$ cat config.mk
export PLATFORM = asap7
export DESIGN_NAME = ws2811_driver
export DESIGN_NICKNAME = d
export VERILOG_FILES = /design/src/rtl/ws2811_pkg.sv /design/src/rtl/ws2811_bit_encoder.sv /design/src/rtl/ws2811_driver.sv
export SDC_FILE = /design/constraint.sdc
export NUM_CORES = 1
export LEC_CHECK = 0
export BUFFER_PORTS_ARGS = -buffer_cell BUFx2_ASAP7_75t_R
export CAP_MARGIN = 20
export CORE_MARGIN = 1
export CORE_UTILIZATION = 65
export CORNER = TC
export DETAILED_ROUTE_END_ITERATION = 8
export PLACE_DENSITY = 0.86
export SLEW_MARGIN = 0
export SYNTH_ARGS = -nofsm -noshare
export SYNTH_HDL_FRONTEND = slang
export SYNTH_SLANG_ARGS = --single-unit
$ cat constraint.sdc
# times in ps, capacitances in fF
create_clock -name clk -period 430 [get_ports clk]
set_input_delay 43 -clock clk [delete_from_list [all_inputs] [get_ports clk]]
set_output_delay 43 -clock clk [all_outputs]
set_load 0.5 [all_outputs]
$ cat src/rtl/ws2811_pkg.sv
`default_nettype none
// ============================================================================
//  Module  : ws2811_pkg
//  Purpose : Shared definitions for the WS2811/WS2812 serial LED driver:
//            the ns-to-cycles rounding helper, nominal link timings, the
//            driver state encoding and the per-LED bit count.
//  Ports   : (package - none)
//  Rev     : 1.0  initial release
// ============================================================================
package ws2811_pkg;

    // Nominal link timings in nanoseconds (800 kHz NRZ)
    localparam longint T_BIT_NS   = 64'sd1250;
    localparam longint T0H_NS     = 64'sd350;
    localparam longint T1H_NS     = 64'sd700;
    localparam longint T_LATCH_NS = 64'sd60000;

    localparam int BITS_PER_LED   = 24;
    localparam int CLK_HZ_DEFAULT = 100_000_000;

    typedef enum logic {
        ST_LATCH = 1'b0,
        ST_SEND  = 1'b1
    } state_t;

    // Convert a duration in ns to clock cycles, rounded to nearest
    function automatic int cycles(input longint ns, input longint clk_hz);
        return int'((ns * clk_hz + 64'sd500_000_000) / 64'sd1_000_000_000);
    endfunction

    // Cycle counts at the default 100 MHz clock
    localparam int T_BIT   = cycles(T_BIT_NS,   64'(CLK_HZ_DEFAULT));
    localparam int T0H     = cycles(T0H_NS,     64'(CLK_HZ_DEFAULT));
    localparam int T1H     = cycles(T1H_NS,     64'(CLK_HZ_DEFAULT));
    localparam int T_LATCH = cycles(T_LATCH_NS, 64'(CLK_HZ_DEFAULT));

endpackage : ws2811_pkg
`default_nettype wire

$ cat src/rtl/ws2811_bit_encoder.sv
`default_nettype none
// ============================================================================
//  Module  : ws2811_bit_encoder
//  Purpose : Turns one data bit into a pulse-width coded bit period.
//            A start pulse latches i_bit and begins a BIT_CYCLES-long period;
//            o_do is high for T1H_CYCLES (bit=1) or T0H_CYCLES (bit=0) from
//            the start edge. o_done flags the last cycle of the period so a
//            new start on that edge gives back-to-back bits with no gap.
//  Ports   : clk     in  system clock
//            reset   in  asynchronous active-low reset
//            i_start in  begin a new bit period on this edge
//            i_bit   in  bit value, sampled with i_start
//            o_do    out registered serial waveform
//            o_done  out high during the final cycle of a bit period
//  Rev     : 1.0  initial release
// ============================================================================
module ws2811_bit_encoder #(
    parameter int BIT_CYCLES = 125,
    parameter int T0H_CYCLES = 35,
    parameter int T1H_CYCLES = 70
) (
    input  logic clk,
    input  logic reset,
    input  logic i_start,
    input  logic i_bit,
    output logic o_do,
    output logic o_done
);

    localparam int CW = $clog2(BIT_CYCLES);
    localparam logic [CW-1:0] c_LAST = CW'(BIT_CYCLES - 1);
    localparam logic [CW-1:0] c_T0H  = CW'(T0H_CYCLES);
    localparam logic [CW-1:0] c_T1H  = CW'(T1H_CYCLES);

    logic          r_busy;
    logic          r_bit;
    logic [CW-1:0] r_cnt;
    logic          r_do;

    logic [CW-1:0] w_cnt_nxt;
    logic [CW-1:0] w_high;
    logic          w_done;

    assign w_cnt_nxt = r_cnt + CW'(1);
    assign w_high    = r_bit ? c_T1H : c_T0H;
    assign w_done    = r_busy && (r_cnt == c_LAST);

    // DO is registered: it reflects (count < high time) for the count the
    // cycle will hold, so the line is high from the start edge onward.
    always_ff @(posedge clk or negedge reset) begin
        if (!reset) begin
            r_busy <= 1'b0;
            r_bit  <= 1'b0;
            r_cnt  <= '0;
            r_do   <= 1'b0;
        end else if (i_start) begin
            r_busy <= 1'b1;
            r_bit  <= i_bit;
            r_cnt  <= '0;
            r_do   <= 1'b1;
        end else if (w_done) begin
            r_busy <= 1'b0;
            r_cnt  <= '0;
            r_do   <= 1'b0;
        end else if (r_busy) begin
            r_cnt  <= w_cnt_nxt;
            r_do   <= (w_cnt_nxt < w_high);
        end
    end

    assign o_do   = r_do;
    assign o_done = w_done;

endmodule : ws2811_bit_encoder
`default_nettype wire

$ cat src/rtl/ws2811_driver.sv
`default_nettype none
// ============================================================================
//  Module  : ws2811_driver
//  Purpose : Continuously refreshes a chain of NUM_LEDS WS2811/WS2812 LEDs.
//            A latch gap (DO low) is followed by NUM_LEDS x 24 GRB bits, MSB
//            first. The colour of each LED is fetched from an external store
//            through `address`, sampled only on that LED's load edge.
//  Ports   : clk       in  system clock, rising edge
//            reset     in  asynchronous active-low reset
//            address   out index of the LED to be loaded next
//            red_in    in  red for LED `address`
//            green_in  in  green for LED `address`
//            blue_in   in  blue for LED `address`
//            DO        out serial data to the first LED
//  Rev     : 1.0  initial release
// ============================================================================
module ws2811_driver
    import ws2811_pkg::*;
#(
    parameter int NUM_LEDS = 8,
    parameter int CLK_HZ   = 100_000_000,
    localparam int AW      = (NUM_LEDS > 1) ? $clog2(NUM_LEDS) : 1
) (
    input  logic          clk,
    input  logic          reset,
    output logic [AW-1:0] address,
    input  logic [7:0]    red_in,
    input  logic [7:0]    green_in,
    input  logic [7:0]    blue_in,
    output logic          DO
);

    localparam int c_T_BIT   = cycles(T_BIT_NS,   64'(CLK_HZ));
    localparam int c_T0H     = cycles(T0H_NS,     64'(CLK_HZ));
    localparam int c_T1H     = cycles(T1H_NS,     64'(CLK_HZ));
    localparam int c_T_LATCH = cycles(T_LATCH_NS, 64'(CLK_HZ));

    localparam int LW = $clog2(c_T_LATCH);
    localparam logic [LW-1:0] c_LATCH_LAST = LW'(c_T_LATCH - 1);
    localparam logic [AW-1:0] c_LAST_LED   = AW'(NUM_LEDS - 1);
    localparam logic [4:0]    c_FIRST_BIT  = 5'(BITS_PER_LED - 1);

    state_t        r_state;
    logic [LW-1:0] r_latch_cnt;
    logic [AW-1:0] r_led;
    logic [4:0]    r_bit_idx;
    logic [23:0]   r_shift;
    logic [AW-1:0] r_addr;

    logic [23:0]   w_pixel;
    logic          w_latch_done;
    logic          w_bit_done;
    logic          w_last_bit;
    logic          w_start;
    logic          w_start_bit;

    assign w_pixel      = {green_in, red_in, blue_in};
    assign w_latch_done = (r_state == ST_LATCH) && (r_latch_cnt == c_LATCH_LAST);
    assign w_last_bit   = (r_bit_idx == 5'd0) && (r_led == c_LAST_LED);

    // A new bit period begins on every load edge and on every bit end
    // except the final bit of the frame.
    assign w_start = w_latch_done ||
                     ((r_state == ST_SEND) && w_bit_done && !w_last_bit);

    // On a load edge the first bit comes straight from the inputs (green MSB);
    // otherwise it is the next bit waiting behind the current MSB.
    assign w_start_bit = (r_state == ST_LATCH || r_bit_idx == 5'd0) ?
                         green_in[7] : r_shift[22];

    ws2811_bit_encoder #(
        .BIT_CYCLES (c_T_BIT),
        .T0H_CYCLES (c_T0H),
        .T1H_CYCLES (c_T1H)
    ) u_enc (
        .clk     (clk),
        .reset   (reset),
        .i_start (w_start),
        .i_bit   (w_start_bit),
        .o_do    (DO),
        .o_done  (w_bit_done)
    );

    always_ff @(posedge clk or negedge reset) begin
        if (!reset) begin
            r_state     <= ST_LATCH;
            r_latch_cnt <= '0;
            r_led       <= '0;
            r_bit_idx   <= '0;
            r_shift     <= '0;
            r_addr      <= '0;
        end else begin
            case (r_state)
                ST_LATCH: begin
                    if (w_latch_done) begin
                        r_state     <= ST_SEND;
                        r_latch_cnt <= '0;
                        r_led       <= '0;
                        r_bit_idx   <= c_FIRST_BIT;
                        r_shift     <= w_pixel;
                    end else begin
                        r_latch_cnt <= r_latch_cnt + LW'(1);
                    end
                end
                ST_SEND: begin
                    if (w_bit_done) begin
                        if (r_bit_idx != 5'd0) begin
                            r_shift   <= r_shift << 1;
                            r_bit_idx <= r_bit_idx - 5'd1;
                            // Present the next LED's index a full bit period
                            // before its load edge so the store can respond.
                            if (r_bit_idx == 5'd1 && r_led != c_LAST_LED)
                                r_addr <= r_led + AW'(1);
                        end else if (r_led != c_LAST_LED) begin
                            r_shift   <= w_pixel;
                            r_led     <= r_led + AW'(1);
                            r_bit_idx <= c_FIRST_BIT;
                        end else begin
                            r_state <= ST_LATCH;
                            r_addr  <= '0;
                        end
                    end
                end
                default: r_state <= ST_LATCH;
            endcase
        end
    end

    assign address = r_addr;

endmodule : ws2811_driver
`default_nettype wire

==> results of run 1 <==
sequential cells by signal, indices dropped and copies added (netlist names):
signal and count:
r_shift 23, r_latch_cnt 13, u_enc.r_cnt 7, r_bit_idx 5, address 3, r_led 3
r_state 1, u_enc.o_do 1, u_enc.r_bit 1, u_enc.r_busy 1
worst paths after layout:
kind	startpoint	end	slack [ps]
setup / recovery	r_bit_idx[0]	r_shift[3]	50
min in group asynchronous	reset	u_enc.r_cnt[0]	23
max in group asynchronous	reset	r_latch_cnt[2]	347
hold / removal	blue_in[0]	r_shift[0]	13
setup reg to reg	r_bit_idx[0]	r_shift[3]	50
hold reg to reg	r_shift[15]	r_shift[15]	55
through the flow:
stage	util (%)	hold WS, ps	instances
floorplan	-	21.8	365
global placement	73.5	56.7	441
detailed placement	73.5	57.0	441
CTS	75.8	12.5	458
global route	75.8	9.58	458
finish	75.8	13.4	458
cell usage in the layout (no fill, tap or decap), types with 7 or more instances in the layout:
| master | count |
|---|---|
| OR2x2_ASAP7_75t_R | 7 |
| NAND2x1_ASAP7_75t_R | 37 |
| INVx1_ASAP7_75t_R | 24 |
| TIEHIx1_ASAP7_75t_R | 58 |
| DFFASRHQNx1_ASAP7_75t_R | 58 |
| OA211x2_ASAP7_75t_R | 25 |
| AND2x2_ASAP7_75t_R | 13 |
| BUFx2_ASAP7_75t_R | 40 |
| AND3x1_ASAP7_75t_R | 9 |
| OAI21x1_ASAP7_75t_R | 7 |
| AOI21x1_ASAP7_75t_R | 27 |
| OR3x1_ASAP7_75t_R | 13 |
| OA21x2_ASAP7_75t_R | 8 |
| AO21x1_ASAP7_75t_R | 11 |
layer usage:
| metal | share of wire, % | up-vias | global-route usage, % |
|---|---|---|---|
| M1 | - | 1183 | - |
| M2 | 34 | 1706 | 18.8 |
| M3 | 54 | 193 | 18.6 |
| M4 | 7.7 | 34 | 1.84 |
| M5 | 4.0 | 0 | 3.67 |
| M6 | 0 | 0 | 0 |
| M7 | 0 | - | 0 |
what timing repair did:
item / CTS / global route
endpoints found under the setup margin: 0 / 0
endpoints found under the hold margin: 1 / 0
hold buffers: 1 / 0
setup buffers: 0 / 0
cells by family after synthesis:
kind of cell,synth area share [%]
simple gates,21.1
fa+ha+maj,0.282
compound gates,21.9
xor+xnor,3.48
other cells,0.0940
buf+inv,5.89
flops,47.2
final cells by class:
class                      instances  share of cell area (%)
tap                               62                    3.38
inverter                          24                    1.96
clock buffer                      13                    2.40
multi-input combinational        204                    40.7
timing repair buffer              36                    5.18
clock inverter                     3                   0.464
sequential                        58                    41.1
tie                               58                    4.75
power groups by stage:
stage	combinational, mW	sequential (mW)	clock, mW
global placement	0.0133	0.113	0
finish	0.0137	0.109	0.112
floorplan	0.00580	0.112	0
detailed placement	0.0134	0.113	0
CTS	0.0136	0.109	0.112
global route	0.0146	0.109	0.117
critical path, cell delays in order, from the launching register on:
cell                     delay (ps)
DFFASRHQNx1_ASAP7_75t_R          86
AND5x1_ASAP7_75t_R               61
NAND2x1_ASAP7_75t_R              27
AO22x1_ASAP7_75t_R               86
OA211x2_ASAP7_75t_R              79
AOI21x1_ASAP7_75t_R              14
==> qor.tcl, run 1 <==
set qor(ys_types) 32
set qor(worst_slack_ps) 49.7
set qor(grt_pass1_vias) 2889
set qor(flow.area_growth_from_synthesis_pct) 14.9
set qor(grt_max_degree) 59
set qor(crit_path_max_fanout) 28
set qor(finalNetCount) 417
set qor(cp-end-kind) {flop}
set qor(floorplan.initialDensity_pct) 66.0
set qor(die_x_um) 10.5
set qor(max-clock-path-buffers) 2
set qor(place.gp.congestion) 0.542
set qor(clkSinkCount) 58
set qor(drt_drc_violations_left) 0
set qor(worst_slew_margin_rel_pct) 21.1
set qor(maxCapViolations) 0
set qor(seq_power_share_pct) 46.4
set qor(synth.area.top_cells) {DFFASRHQNx1_ASAP7_75t_R (47%), NAND2x1_ASAP7_75t_R (7.0%), AOI21x1_ASAP7_75t_R (6.8%)}
set qor(fin_crit_ps) 380
set qor(fillers) 352
set qor(crit_arrival_ps) 420
set qor(num_vias) 3116
set qor(multiInputGateArea_sq_um) 21.8
set qor(yosys.cell_count.top_type) {DFFASRHQNx1_ASAP7_75t_R}
set qor(power.combinational.fraction_pct) 5.8
set qor(p_per_area_mw_per_mm2) 4380
set qor(globalRouteOverflowTotal) 0
set qor(post-synth-top-area-cell) {DFFASRHQNx1_ASAP7_75t_R}
set qor(grt_util_all_layers_pct) 8.79
set qor(antenna_violating_nets_post_route) 0
set qor(power.total_uw) 234
set qor(port_buffers) 29
set qor(post_cts_resize_count) 0
set qor(routed_wl_um) 749
set qor(synthesis.area_per_instance_sq_um) 0.151
set qor(vdd_drop_max_uv) 1440
set qor(pwr-share-clk_pct) 47.7
set qor(status) {finished clean}
set qor(wirelength_m2_um) 258
set qor(yosys_register_bits) 58
set qor(die_y_um) 10.5
set qor(detailed_place.area_sq_um) 51.8
set qor(switchingPower_uw) 69.1
set qor(final_cell_area_sq_um) 53.5
set qor(num_io_pins) 30
set qor(synth_sequential_area_ratio_pct) 47.2
set qor(grt_pass1_wl_um) 1270
set qor(tritoncts.num_buffers) 9
set qor(p_leak_nw) 42.7
set qor(r2r.worst_path.cells) 5
set qor(worst_ep_required_time_ps) 470
set qor(setup_violations) 0
set qor(post-synth-top-area-fraction_pct) 47.2
set qor(first_iter_violations) 145
set qor(worst_hold_path_type) {in -> reg}
set qor(post_synthesis_instance_area_sq_um) 46.5
set qor(die_area_sq_um) 109
set qor(fin_crit_sh_pct) 88.4
set qor(max_freq_ghz) 2.63
set qor(synth_top_flop_cell) {DFFASRHQNx1_ASAP7_75t_R}
set qor(drt_pass1_iterations) 3
set qor(core_region_area_sq_um) 70.5
set qor(register_area_sq_um) 22.0
set qor(internal-power_uw) 165
set qor(clk_transition_reported_paths_ps) 31
set qor(cts_root_buf) {BUFx2_ASAP7_75t_R}
set qor(synth_top_cells_by_count) {DFFASRHQNx1_ASAP7_75t_R (58), NAND2x1_ASAP7_75t_R (37), AOI21x1_ASAP7_75t_R (27), OA211x2_ASAP7_75t_R (25), INVx1_ASAP7_75t_R (24)}
set qor(n_antenna_cell) 0
set qor(critPathKind) {reg -> reg}
set qor(route.detailed.vias_per_inst) 6.80
set qor(finalHoldViolCount) 0
set qor(rsz0062_at_grt) {false}
set qor(number_of_synthesis_warnings) 1
set qor(worst_setup_path_start_kind) {flop}
set qor(sw_ratio_pct) 29.5
set qor(cts_tree) {done}
set qor(wl_m3_um) 401
set qor(hold_depth) 4
set qor(ctsHtreeMaxLevel) 3
set qor(synth-async-reset-ratio_pct) 100
set qor(post_synth_inst_count) 308
set qor(dr_wl_m4_um) 58
set qor(detailedPlace.worstSlack_ps) 61.2
set qor(drv_slew) 0
set qor(sum_of_negative_setup_slack_ps) 0
set qor(row_count) 31
set qor(dp.final_hpwl_um) 535
set qor(tightestPinTransition_ps) 252
set qor(final_layout_size_suffix_gt1_share_pct) 29.3
set qor(detail_route.wl_per_cell_um) 1.64
set qor(skew_ps) 7.38
set qor(insertion_delay_ps) 62
No activity file was read; power rests on OpenSTA's default activity.
==> run 2, diff against run 1 <==
--- a/config.mk
+++ b/config.mk
@@ -7,10 +7,12 @@
 export LEC_CHECK = 0
 export BUFFER_PORTS_ARGS = -buffer_cell BUFx2_ASAP7_75t_R
 export CAP_MARGIN = 20
+export CORE_ASPECT_RATIO = 1.2
 export CORE_MARGIN = 1
 export CORE_UTILIZATION = 65
 export CORNER = TC
 export DETAILED_ROUTE_END_ITERATION = 8
+export MAX_ROUTING_LAYER = M5
 export PLACE_DENSITY = 0.86
 export SLEW_MARGIN = 0
 export SYNTH_ARGS = -nofsm -noshare
==> run 2 against run 1 <==
Effect of this change: clock skew fell by 1.7 ps; critical endpoint is now r_shift[20]; hold slack improved by 3.0 ps; critical path depth rose by 1; total power fell by 7.2%.
==> qor.tcl, run 2 (same netlist as run 1, synthesis figures left out) <==
set qor(dpl.cell_count) 445 ;# +0.91%
set qor(p_per_area_mw_per_mm2) 4080 ;# -6.9%
set qor(critPathKind) {reg -> reg}
set qor(worst_hold_path.endpoint) {r_shift[0]}
set qor(num_io_pins) 30 ;# unchanged
set qor(grt_util_all_layers_pct) 11.7 ;# +2.9 points
set qor(drt_drc_violations_left) 0 ;# unchanged
set qor(sum_of_negative_setup_slack_ps) 0 ;# unchanged
set qor(post_cts_resize_count) 0 ;# unchanged
set qor(fin_crit_ps) 357 ;# -23.2 ps
set qor(seq_power_share_pct) 50.1 ;# +3.7 points
set qor(critical_path.reg2reg.endpoint) {r_shift[20]}
set qor(power.combinational.fraction_pct) 6.3 ;# +0.5 points
set qor(worstHoldStart) {blue_in[0]}
set qor(worst_hold_path_type) {in -> reg}
set qor(rr_startpoint) {r_state}
set qor(globalRouteOverflowTotal) 0 ;# unchanged
set qor(drt_pass1_iterations) 4 ;# +1
set qor(cp-end-kind) {flop}
set qor(sw_ratio_pct) 29.6 ;# +0.10 points
set qor(status) {finished clean}
set qor(num_vias) 3168 ;# +1.7%
set qor(max-clock-path-buffers) 2 ;# unchanged
set qor(die_y_um) 11.3 ;# +7.7%
set qor(grt_pass1_wl_um) 1290 ;# +2.0%
set qor(layoutNonFillerInstCount) 462 ;# +0.87%
set qor(finalHoldViolCount) 0 ;# unchanged
set qor(dp.final_hpwl_um) 541 ;# +1.3%
set qor(rrSetupSlack_ps) 73 ;# +23 ps
set qor(cts_tree) {done}
set qor(biggest_cell_delay_along_the_critical_path_ps) 79 ;# -8 ps
set qor(max_freq_ghz) 2.80 ;# +6.5%
set qor(reg_top3) {r_shift (23), r_latch_cnt (13), u_enc.r_cnt (7)}
set qor(core_region_area_sq_um) 70.4 ;# -0.17%
set qor(floorplan.initialDensity_pct) 66.1 ;# +0.11 points
set qor(top_register) {r_shift}
set qor(worst_ep_required_time_ps) 470 ;# about the same
set qor(antenna_violating_nets_post_route) 0 ;# unchanged
set qor(n_antenna_cell) 0 ;# unchanged
set qor(insertion_delay_ps) 60 ;# -2 ps
set qor(clkSinkCount) 58 ;# unchanged
set qor(worst_setup_path_start_kind) {flop}
set qor(hold_depth) 4 ;# unchanged
set qor(setup_violations) 0 ;# unchanged
set qor(clk_transition_reported_paths_ps) 28 ;# -4 ps
set qor(final_layout_size_suffix_gt1_share_pct) 28.9 ;# -0.36 points
set qor(most-common-layout-cells) {DFFASRHQNx1_ASAP7_75t_R (58), TIEHIx1_ASAP7_75t_R (58), BUFx2_ASAP7_75t_R (43)}
set qor(worst_slew_margin_rel_pct) 19.7 ;# -1.4 points
set qor(finalNetCount) 415 ;# -0.48%
set qor(grt_max_degree) 59 ;# unchanged
set qor(cts_root_buf) {BUFx2_ASAP7_75t_R}
set qor(grt_pass1_vias) 2868 ;# -0.73%
set qor(die_x_um) 9.72 ;# -7.0%
set qor(fin_crit_sh_pct) 83.0 ;# -5.4 points
set qor(port_buffers) 29 ;# unchanged
set qor(r2r.worst_path.cells) 6 ;# +1
set qor(internal-power_uw) 153 ;# -7.3%
set qor(ctsHtreeMaxLevel) 3 ;# unchanged
set qor(skew_ps) 5.68 ;# -1.71 ps
set qor(flow.area_growth_from_synthesis_pct) 14.5
set qor(rsz0062_at_grt) {false}
set qor(crit_arrival_ps) 397 ;# -24 ps
set qor(crit_path_max_fanout) 23 ;# -18%
set qor(row_count) 34 ;# +9.7%
set qor(routed_wl_um) 766 ;# +2.3%
set qor(worstPathCellList) {INVx1 -> AND5x1 -> AO22x1 -> BUFx6f -> OA211x2 -> AOI21x1}
set qor(pwr-share-clk_pct) 43.6 ;# -4.1 points
set qor(detail_route.wl_per_cell_um) 1.66 ;# +1.4%
set qor(fillers) 344 ;# -2.3%
set qor(vdd_drop_max_uv) 1320 ;# -8.3%
set qor(place.gp.congestion) 0.575 ;# +6.1%
set qor(first_iter_violations) 89 ;# -39%
set qor(die_area_sq_um) 110 ;# +0.13%
set qor(largest_register_ffs) 23 ;# unchanged
set qor(maxCapViolations) 0 ;# unchanged
set qor(route.detailed.vias_per_inst) 6.86 ;# +0.79%
set qor(p_leak_nw) 42.3 ;# -1.1%
set qor(tritoncts.num_buffers) 9 ;# unchanged
set qor(drv_slew) 0 ;# unchanged
set qor(tightestPinTransition_ps) 257 ;# +4.56 ps
set qor(worst_path_max_delay_cell) {DFFASRHQNx1_ASAP7_75t_R}
set qor(switchingPower_uw) 64.4 ;# -6.8%
==> run 2: per-stage QoR <==
step,power [mW],util [%],cell area [sq um],hold slack (ps),worst slack [ps]
detailed placement,0.126,73.8,52.0,56.9,78.7
global placement,0.126,73.8,52.0,56.4,88.1
floorplan,0.118,-,49.0,21.8,124
global route,0.224,75.7,53.3,13.1,62.9
CTS,0.218,75.7,53.3,15.2,78.1
finish,0.217,75.7,53.3,16.4,72.9
==> run 2: per-layer routing <==
layer | vias to the layer above | wire length, um | GRT usage [%]
M3 | 209 | 399 | 18.2
M6 | 0 | 0 | -
M5 | 0 | 24 | 3.29
M1 | 1180 | - | -
M4 | 28 | 75 | 2.26
M7 | - | 0 | -
M2 | 1751 | 267 | 20.4
==> run 2: worst max-delay path, delay by kind of cell (launching register included) <==
family / cells / cell delay (ps)
buffers and inverters: 2 / 83
AND/OR/NAND/NOR: 1 / 53
AO/OA/AOI/OAI: 3 / 118
flip-flops: 1 / 79
==> run 2: timing repair <==
action	CTS	global route
setup buffers	0	0
hold buffers	1	0
endpoints found under the hold margin	1	0
==> run 2: area by class of cell <==
| type | count | area, sq um | share of cell area (%) |
|---|---|---|---|
| well taps | 68 | 1.98 | 3.72 |
| flip-flops and latches | 58 | 22.0 | 41.2 |
| repair buffers | 34 | 2.71 | 5.09 |
| clock buffers | 14 | 1.12 | 2.11 |
| inverters | 24 | 1.05 | 1.97 |
| tie cells | 58 | 2.54 | 4.76 |
| multi-input cells | 204 | 21.8 | 40.8 |
| clock inverters | 2 | 0.146 | 0.274 |
==> run 2: worst max-delay path by stage <==
stage,startpoint,end,slack (ps),cells after the start
final,r_state,r_shift[20],73,6
after global routing,r_state,r_shift[20],63,6
after CTS,r_state,r_shift[3],78,6
after detailed placement,r_state,r_shift[22],79,6
after global placement,r_bit_idx[1],r_shift[20],88,6
after floorplan,u_enc.r_cnt[5],address[2],124,6
==> run 2: power by group through the flow <==
stage,sequential (mW),clock [mW],combinational [mW]
5_1_grt,0.109,0.100,0.0147
3_5_place_dp,0.113,0,0.0134
6_report,0.109,0.0947,0.0137
2_1_floorplan,0.112,0,0.00580
4_1_cts,0.109,0.0958,0.0136
3_3_place_gp,0.113,0,0.0134
==> run 3, diff against run 2 <==
--- a/config.mk
+++ b/config.mk
@@ -5,15 +5,16 @@
 export SDC_FILE = /design/constraint.sdc
 export NUM_CORES = 1
 export LEC_CHECK = 0
+export ABC_AREA = 1
 export BUFFER_PORTS_ARGS = -buffer_cell BUFx2_ASAP7_75t_R
 export CAP_MARGIN = 20
 export CORE_ASPECT_RATIO = 1.2
 export CORE_MARGIN = 1
-export CORE_UTILIZATION = 65
+export CORE_UTILIZATION = 61
 export CORNER = TC
 export DETAILED_ROUTE_END_ITERATION = 8
 export MAX_ROUTING_LAYER = M5
-export PLACE_DENSITY = 0.86
+export PLACE_DENSITY = 0.81
 export SLEW_MARGIN = 0
 export SYNTH_ARGS = -nofsm -noshare
 export SYNTH_HDL_FRONTEND = slang
==> constraint.sdc (replaced) <==
# times in ps, capacitances in fF
create_clock -name clk -period 370 [get_ports clk]
set_input_delay 37 -clock clk [delete_from_list [all_inputs] [get_ports clk]]
set_output_delay 37 -clock clk [all_outputs]
set_load 0.5 [all_outputs]
==> run 3 against run 2 <==
Effect of this change: die area up 17%; core utilization down 4.8 points; synthesized area up 14%; clock power up 48%; first-iteration DRC count up 24%; largest power group is now the clock network.
==> qor.tcl, run 3 <==
set qor(status) {finished clean}
set qor(worst_hold_path_type) {in -> reg}
set qor(place.gp.congestion) 0.547 ;# -4.9%
set qor(flow.area_growth_from_synthesis_pct) 12.8
set qor(seq_power_share_pct) 39.2 ;# -11 points
set qor(post-synth-top-area-fraction_pct) 41.3 ;# -5.9 points
set qor(clk_transition_reported_paths_ps) 30 ;# +3 ps
set qor(insertion_delay_ps) 62 ;# +2 ps
set qor(final_layout_size_suffix_gt1_share_pct) 24.6 ;# -4.4 points
set qor(synth-async-reset-ratio_pct) 100 ;# unchanged
set qor(crit_arrival_ps) 382 ;# -15 ps
set qor(synth_sequential_area_ratio_pct) 41.3 ;# -5.9 points
set qor(synth.area.top_cells) {DFFASRHQNx1_ASAP7_75t_R (41%), NOR2x1_ASAP7_75t_R (12%), AOI21x1_ASAP7_75t_R (6.4%)}
set qor(p_leak_nw) 45.6 ;# +7.9%
set qor(ctsHtreeMaxLevel) 3 ;# unchanged
set qor(synth-simple-area-share_pct) 29.5 ;# +8.4 points
set qor(crit_path_max_fanout) 49 ;# +110%
set qor(finalHoldViolCount) 0 ;# unchanged
set qor(synthesis.area_per_instance_sq_um) 0.145 ;# -4.0%
set qor(worstPathCellList) {AND2x2 -> AND2x2 -> NOR2x1 -> BUFx6f -> INVx1 -> NAND2x2 -> NAND2x1 -> NAND2x2}
set qor(tightestPinTransition_ps) 260 ;# +3.51 ps
set qor(worst_path_max_delay_cell) {DFFASRHQNx1_ASAP7_75t_R}
set qor(power.combinational.fraction_pct) 7.4 ;# +1.1 points
set qor(route.detailed.vias_per_inst) 6.04 ;# -12%
set qor(row_count) 37 ;# +8.8%
set qor(max_freq_ghz) 2.96 ;# +5.8%
set qor(biggest_cell_delay_along_the_critical_path_ps) 78 ;# about the same
set qor(yosys_register_bits) 58 ;# unchanged
set qor(combinational_family_with_the_most_area_after_synthesis) {simple AND/OR/NAND/NOR gates}
set qor(internal-power_uw) 184 ;# +21%
set qor(n_antenna_cell) 0 ;# unchanged
set qor(critPathKind) {reg -> reg}
set qor(die_area_sq_um) 129 ;# +17%
set qor(fin_util_pct) 70.9 ;# -4.8 points
set qor(r2r.worst_path.cells) 8 ;# +2
set qor(skew_ps) 6.66 ;# +0.980 ps
set qor(pwr-share-clk_pct) 53.4 ;# +9.8 points
set qor(globalRouteOverflowTotal) 0 ;# unchanged
set qor(first_iter_violations) 110 ;# +24%
set qor(critical-path-top-delay-family) {simple AND/OR/NAND/NOR gates}
set qor(worst_slew_margin_rel_pct) 18.6 ;# -1.1 points
set qor(sum_of_negative_setup_slack_ps) 0 ;# unchanged
set qor(drt_drc_violations_left) 0 ;# unchanged
set qor(num_vias) 3225 ;# +1.8%
set qor(die_y_um) 12.2 ;# +8.5%
set qor(fin_crit_sh_pct) 91.2 ;# +8.2 points
set qor(setup_violations) 0 ;# unchanged
set qor(cp-end-kind) {flop}
set qor(vdd_drop_max_uv) 1610 ;# +22%
set qor(post_synth_inst_count) 367 ;# +19%
set qor(grt_util_all_layers_pct) 10.8 ;# -0.96 points
set qor(final_cell_area_sq_um) 60.0 ;# +13%
set qor(worst_ep_required_time_ps) 415 ;# -55 ps
set qor(synth_top_cells_by_count) {NOR2x1_ASAP7_75t_R (75), DFFASRHQNx1_ASAP7_75t_R (58), INVx1_ASAP7_75t_R (38), AOI21x1_ASAP7_75t_R (29), NAND2x1_ASAP7_75t_R (25)}
set qor(sw_ratio_pct) 29.7 ;# +0.038 points
set qor(number_of_synthesis_warnings) 1 ;# unchanged
set qor(largest_register_ffs) 23 ;# unchanged
set qor(switchingPower_uw) 77.9 ;# +21%
set qor(worst_setup_path_start_kind) {flop}
set qor(clkSinkCount) 58 ;# unchanged
set qor(drt_pass1_iterations) 2 ;# -2
set qor(tritoncts.num_buffers) 9 ;# unchanged
set qor(synth_top_flop_cell) {DFFASRHQNx1_ASAP7_75t_R}
set qor(dp.final_hpwl_um) 580 ;# +7.1%
set qor(finalNetCount) 481 ;# +16%
set qor(post_synthesis_instance_area_sq_um) 53.2 ;# +14%
set qor(cts_tree) {done}
set qor(synth_compound_gate_area_share_pct) 17.2 ;# -4.7 points
set qor(grt_max_degree) 59 ;# unchanged
set qor(detailed_place.area_sq_um) 58.3 ;# +12%
set qor(post-cts-setup-buffer-count) 0 ;# unchanged
set qor(core_region_area_sq_um) 84.7 ;# +20%
set qor(critical_path_depth) 8 ;# +2
set qor(detail_route.wl_per_cell_um) 1.46 ;# -12%
set qor(cts_root_buf) {BUFx2_ASAP7_75t_R}
set qor(reg_top3) {r_shift (23), r_latch_cnt (13), u_enc.r_cnt (7)}
set qor(ys_types) 34 ;# +6.3%
set qor(die_x_um) 10.5 ;# +8.2%
set qor(synth_xor_xnor_area_share_pct) 4.22 ;# +0.74 points
set qor(hold_depth) 4 ;# unchanged
set qor(most-common-layout-cells) {NOR2x1_ASAP7_75t_R (75), DFFASRHQNx1_ASAP7_75t_R (58), TIEHIx1_ASAP7_75t_R (58)}
set qor(antenna_violating_nets_post_route) 0 ;# unchanged
set qor(grt_pass1_wl_um) 1380 ;# +7.1%
set qor(num_io_pins) 30 ;# unchanged
set qor(yosys.cell_count.top_type) {NOR2x1_ASAP7_75t_R}
set qor(p_per_area_mw_per_mm2) 4370 ;# +7.2%
set qor(grt_pass1_vias) 3189 ;# +11%
set qor(routed_wl_um) 782 ;# +2.1%
set qor(adder_cell_fraction_of_synth_area_pct) 0 ;# -0.28 points
set qor(most_common_cell_after_layout_fill_and_taps_aside) {NOR2x1_ASAP7_75t_R}
set qor(port_buffers) 29 ;# unchanged
set qor(drv_slew) 0 ;# unchanged
set qor(maxCapViolations) 0 ;# unchanged
set qor(fin_crit_ps) 337 ;# -19.6 ps
set qor(top_register) {r_shift}
set qor(worst-path-buf-inv) 2 ;# unchanged
set qor(floorplan.initialDensity_pct) 62.8 ;# -3.3 points
set qor(post-synth-top-area-cell) {DFFASRHQNx1_ASAP7_75t_R}
set qor(max-clock-path-buffers) 2 ;# unchanged
set qor(rsz0062_at_grt) {false}
run 3: cell count changes after synthesis, moves of 7 or more:
| cell | change |
|---|---|
| NAND2x2_ASAP7_75t_R | +8 |
| AO21x2_ASAP7_75t_R | +18 |
| INVx1_ASAP7_75t_R | +14 |
| OR2x2_ASAP7_75t_R | -7 |
| NAND3x1_ASAP7_75t_R | +10 |
| OA21x2_ASAP7_75t_R | -7 |
| BUFx2_ASAP7_75t_R | -13 |
| NOR2x1_ASAP7_75t_R | +70 |
| OAI21x1_ASAP7_75t_R | +11 |
| NAND2x1_ASAP7_75t_R | -12 |
| XOR2x2_ASAP7_75t_R | +9 |
| OA211x2_ASAP7_75t_R | -25 |
| OR3x1_ASAP7_75t_R | -10 |
run 3: per-layer routing:
layer | part of all wire (%) | wire length, um | vias up | track usage [%]
M7 | 0 | 0 | - | -
M6 | 0 | 0 | 0 | -
M5 | 3.8 | 30 | 0 | 3.41
M4 | 5.6 | 44 | 30 | 1.70
M3 | 54 | 421 | 118 | 17.8
M2 | 37 | 286 | 1792 | 17.2
M1 | - | - | 1285 | -
run 3: logic make-up (layout without fill, tap and decap cells):
kind of cell    count (synthesis)  after routing
other cells                     1             58
xor+xnor                       14             14
flops                          58             58
simple gates                  155            155
compound gates                 84             84
buf+inv                        55             91
run 3: worst reg2reg max path, stage by stage (launching register included):
cell and delay [ps]:
DFFASRHQNx1_ASAP7_75t_R 78, AND2x2_ASAP7_75t_R 36, AND2x2_ASAP7_75t_R 28, NOR2x1_ASAP7_75t_R 14, BUFx6f_ASAP7_75t_R 39, INVx1_ASAP7_75t_R 67
NAND2x2_ASAP7_75t_R 27, NAND2x1_ASAP7_75t_R 18, NAND2x2_ASAP7_75t_R 12
run 3: power by group through the flow:
stage	combinational [mW]	clock (mW)	sequential (mW)
6_report	0.0193	0.140	0.103
5_1_grt	0.0210	0.148	0.103
4_1_cts	0.0193	0.141	0.103
3_5_place_dp	0.0191	0	0.107
3_3_place_gp	0.0190	0	0.107
2_1_floorplan	0.0101	0	0.107
run 3: final timing paths:
check,end,slack (ps),from
worst max-delay path,r_led[0],33,r_bit_idx[1]
worst min-delay path,r_shift[0],7,blue_in[0]
worst max register to register,r_led[0],33,r_bit_idx[1]
worst min register to register,r_bit_idx[0],59,r_bit_idx[0]
max in group asynchronous,r_bit_idx[3],291,reset
min in group asynchronous,r_latch_cnt[2],19,reset
run 3: layout make-up:
type	count	area [sq um]
inverters	40	1.78
well taps	74	2.16
tie cells	58	2.54
repair buffers	35	2.80
multi-input cells	253	27.1
flip-flops and latches	58	22.0
clock buffers	16	1.66
fillers	467	24.7
run 3: what timing repair did:
action                                 CTS  global route
gates resized for setup                  0             0
hold buffers                             1             0
endpoints found under the hold margin    1             0
run 3: metrics by stage:
stage / worst slack, ps / cells / hold slack [ps] / total power, mW
floorplan: 97.3 / 424 / 15.8 / 0.117
global placement: 60.8 / 517 / 59.6 / 0.126
detailed placement: 54.4 / 517 / 60.6 / 0.126
CTS: 49.1 / 534 / 5.64 / 0.263
global route: 22.7 / 534 / 1.47 / 0.271
finish: 32.6 / 534 / 7.02 / 0.262
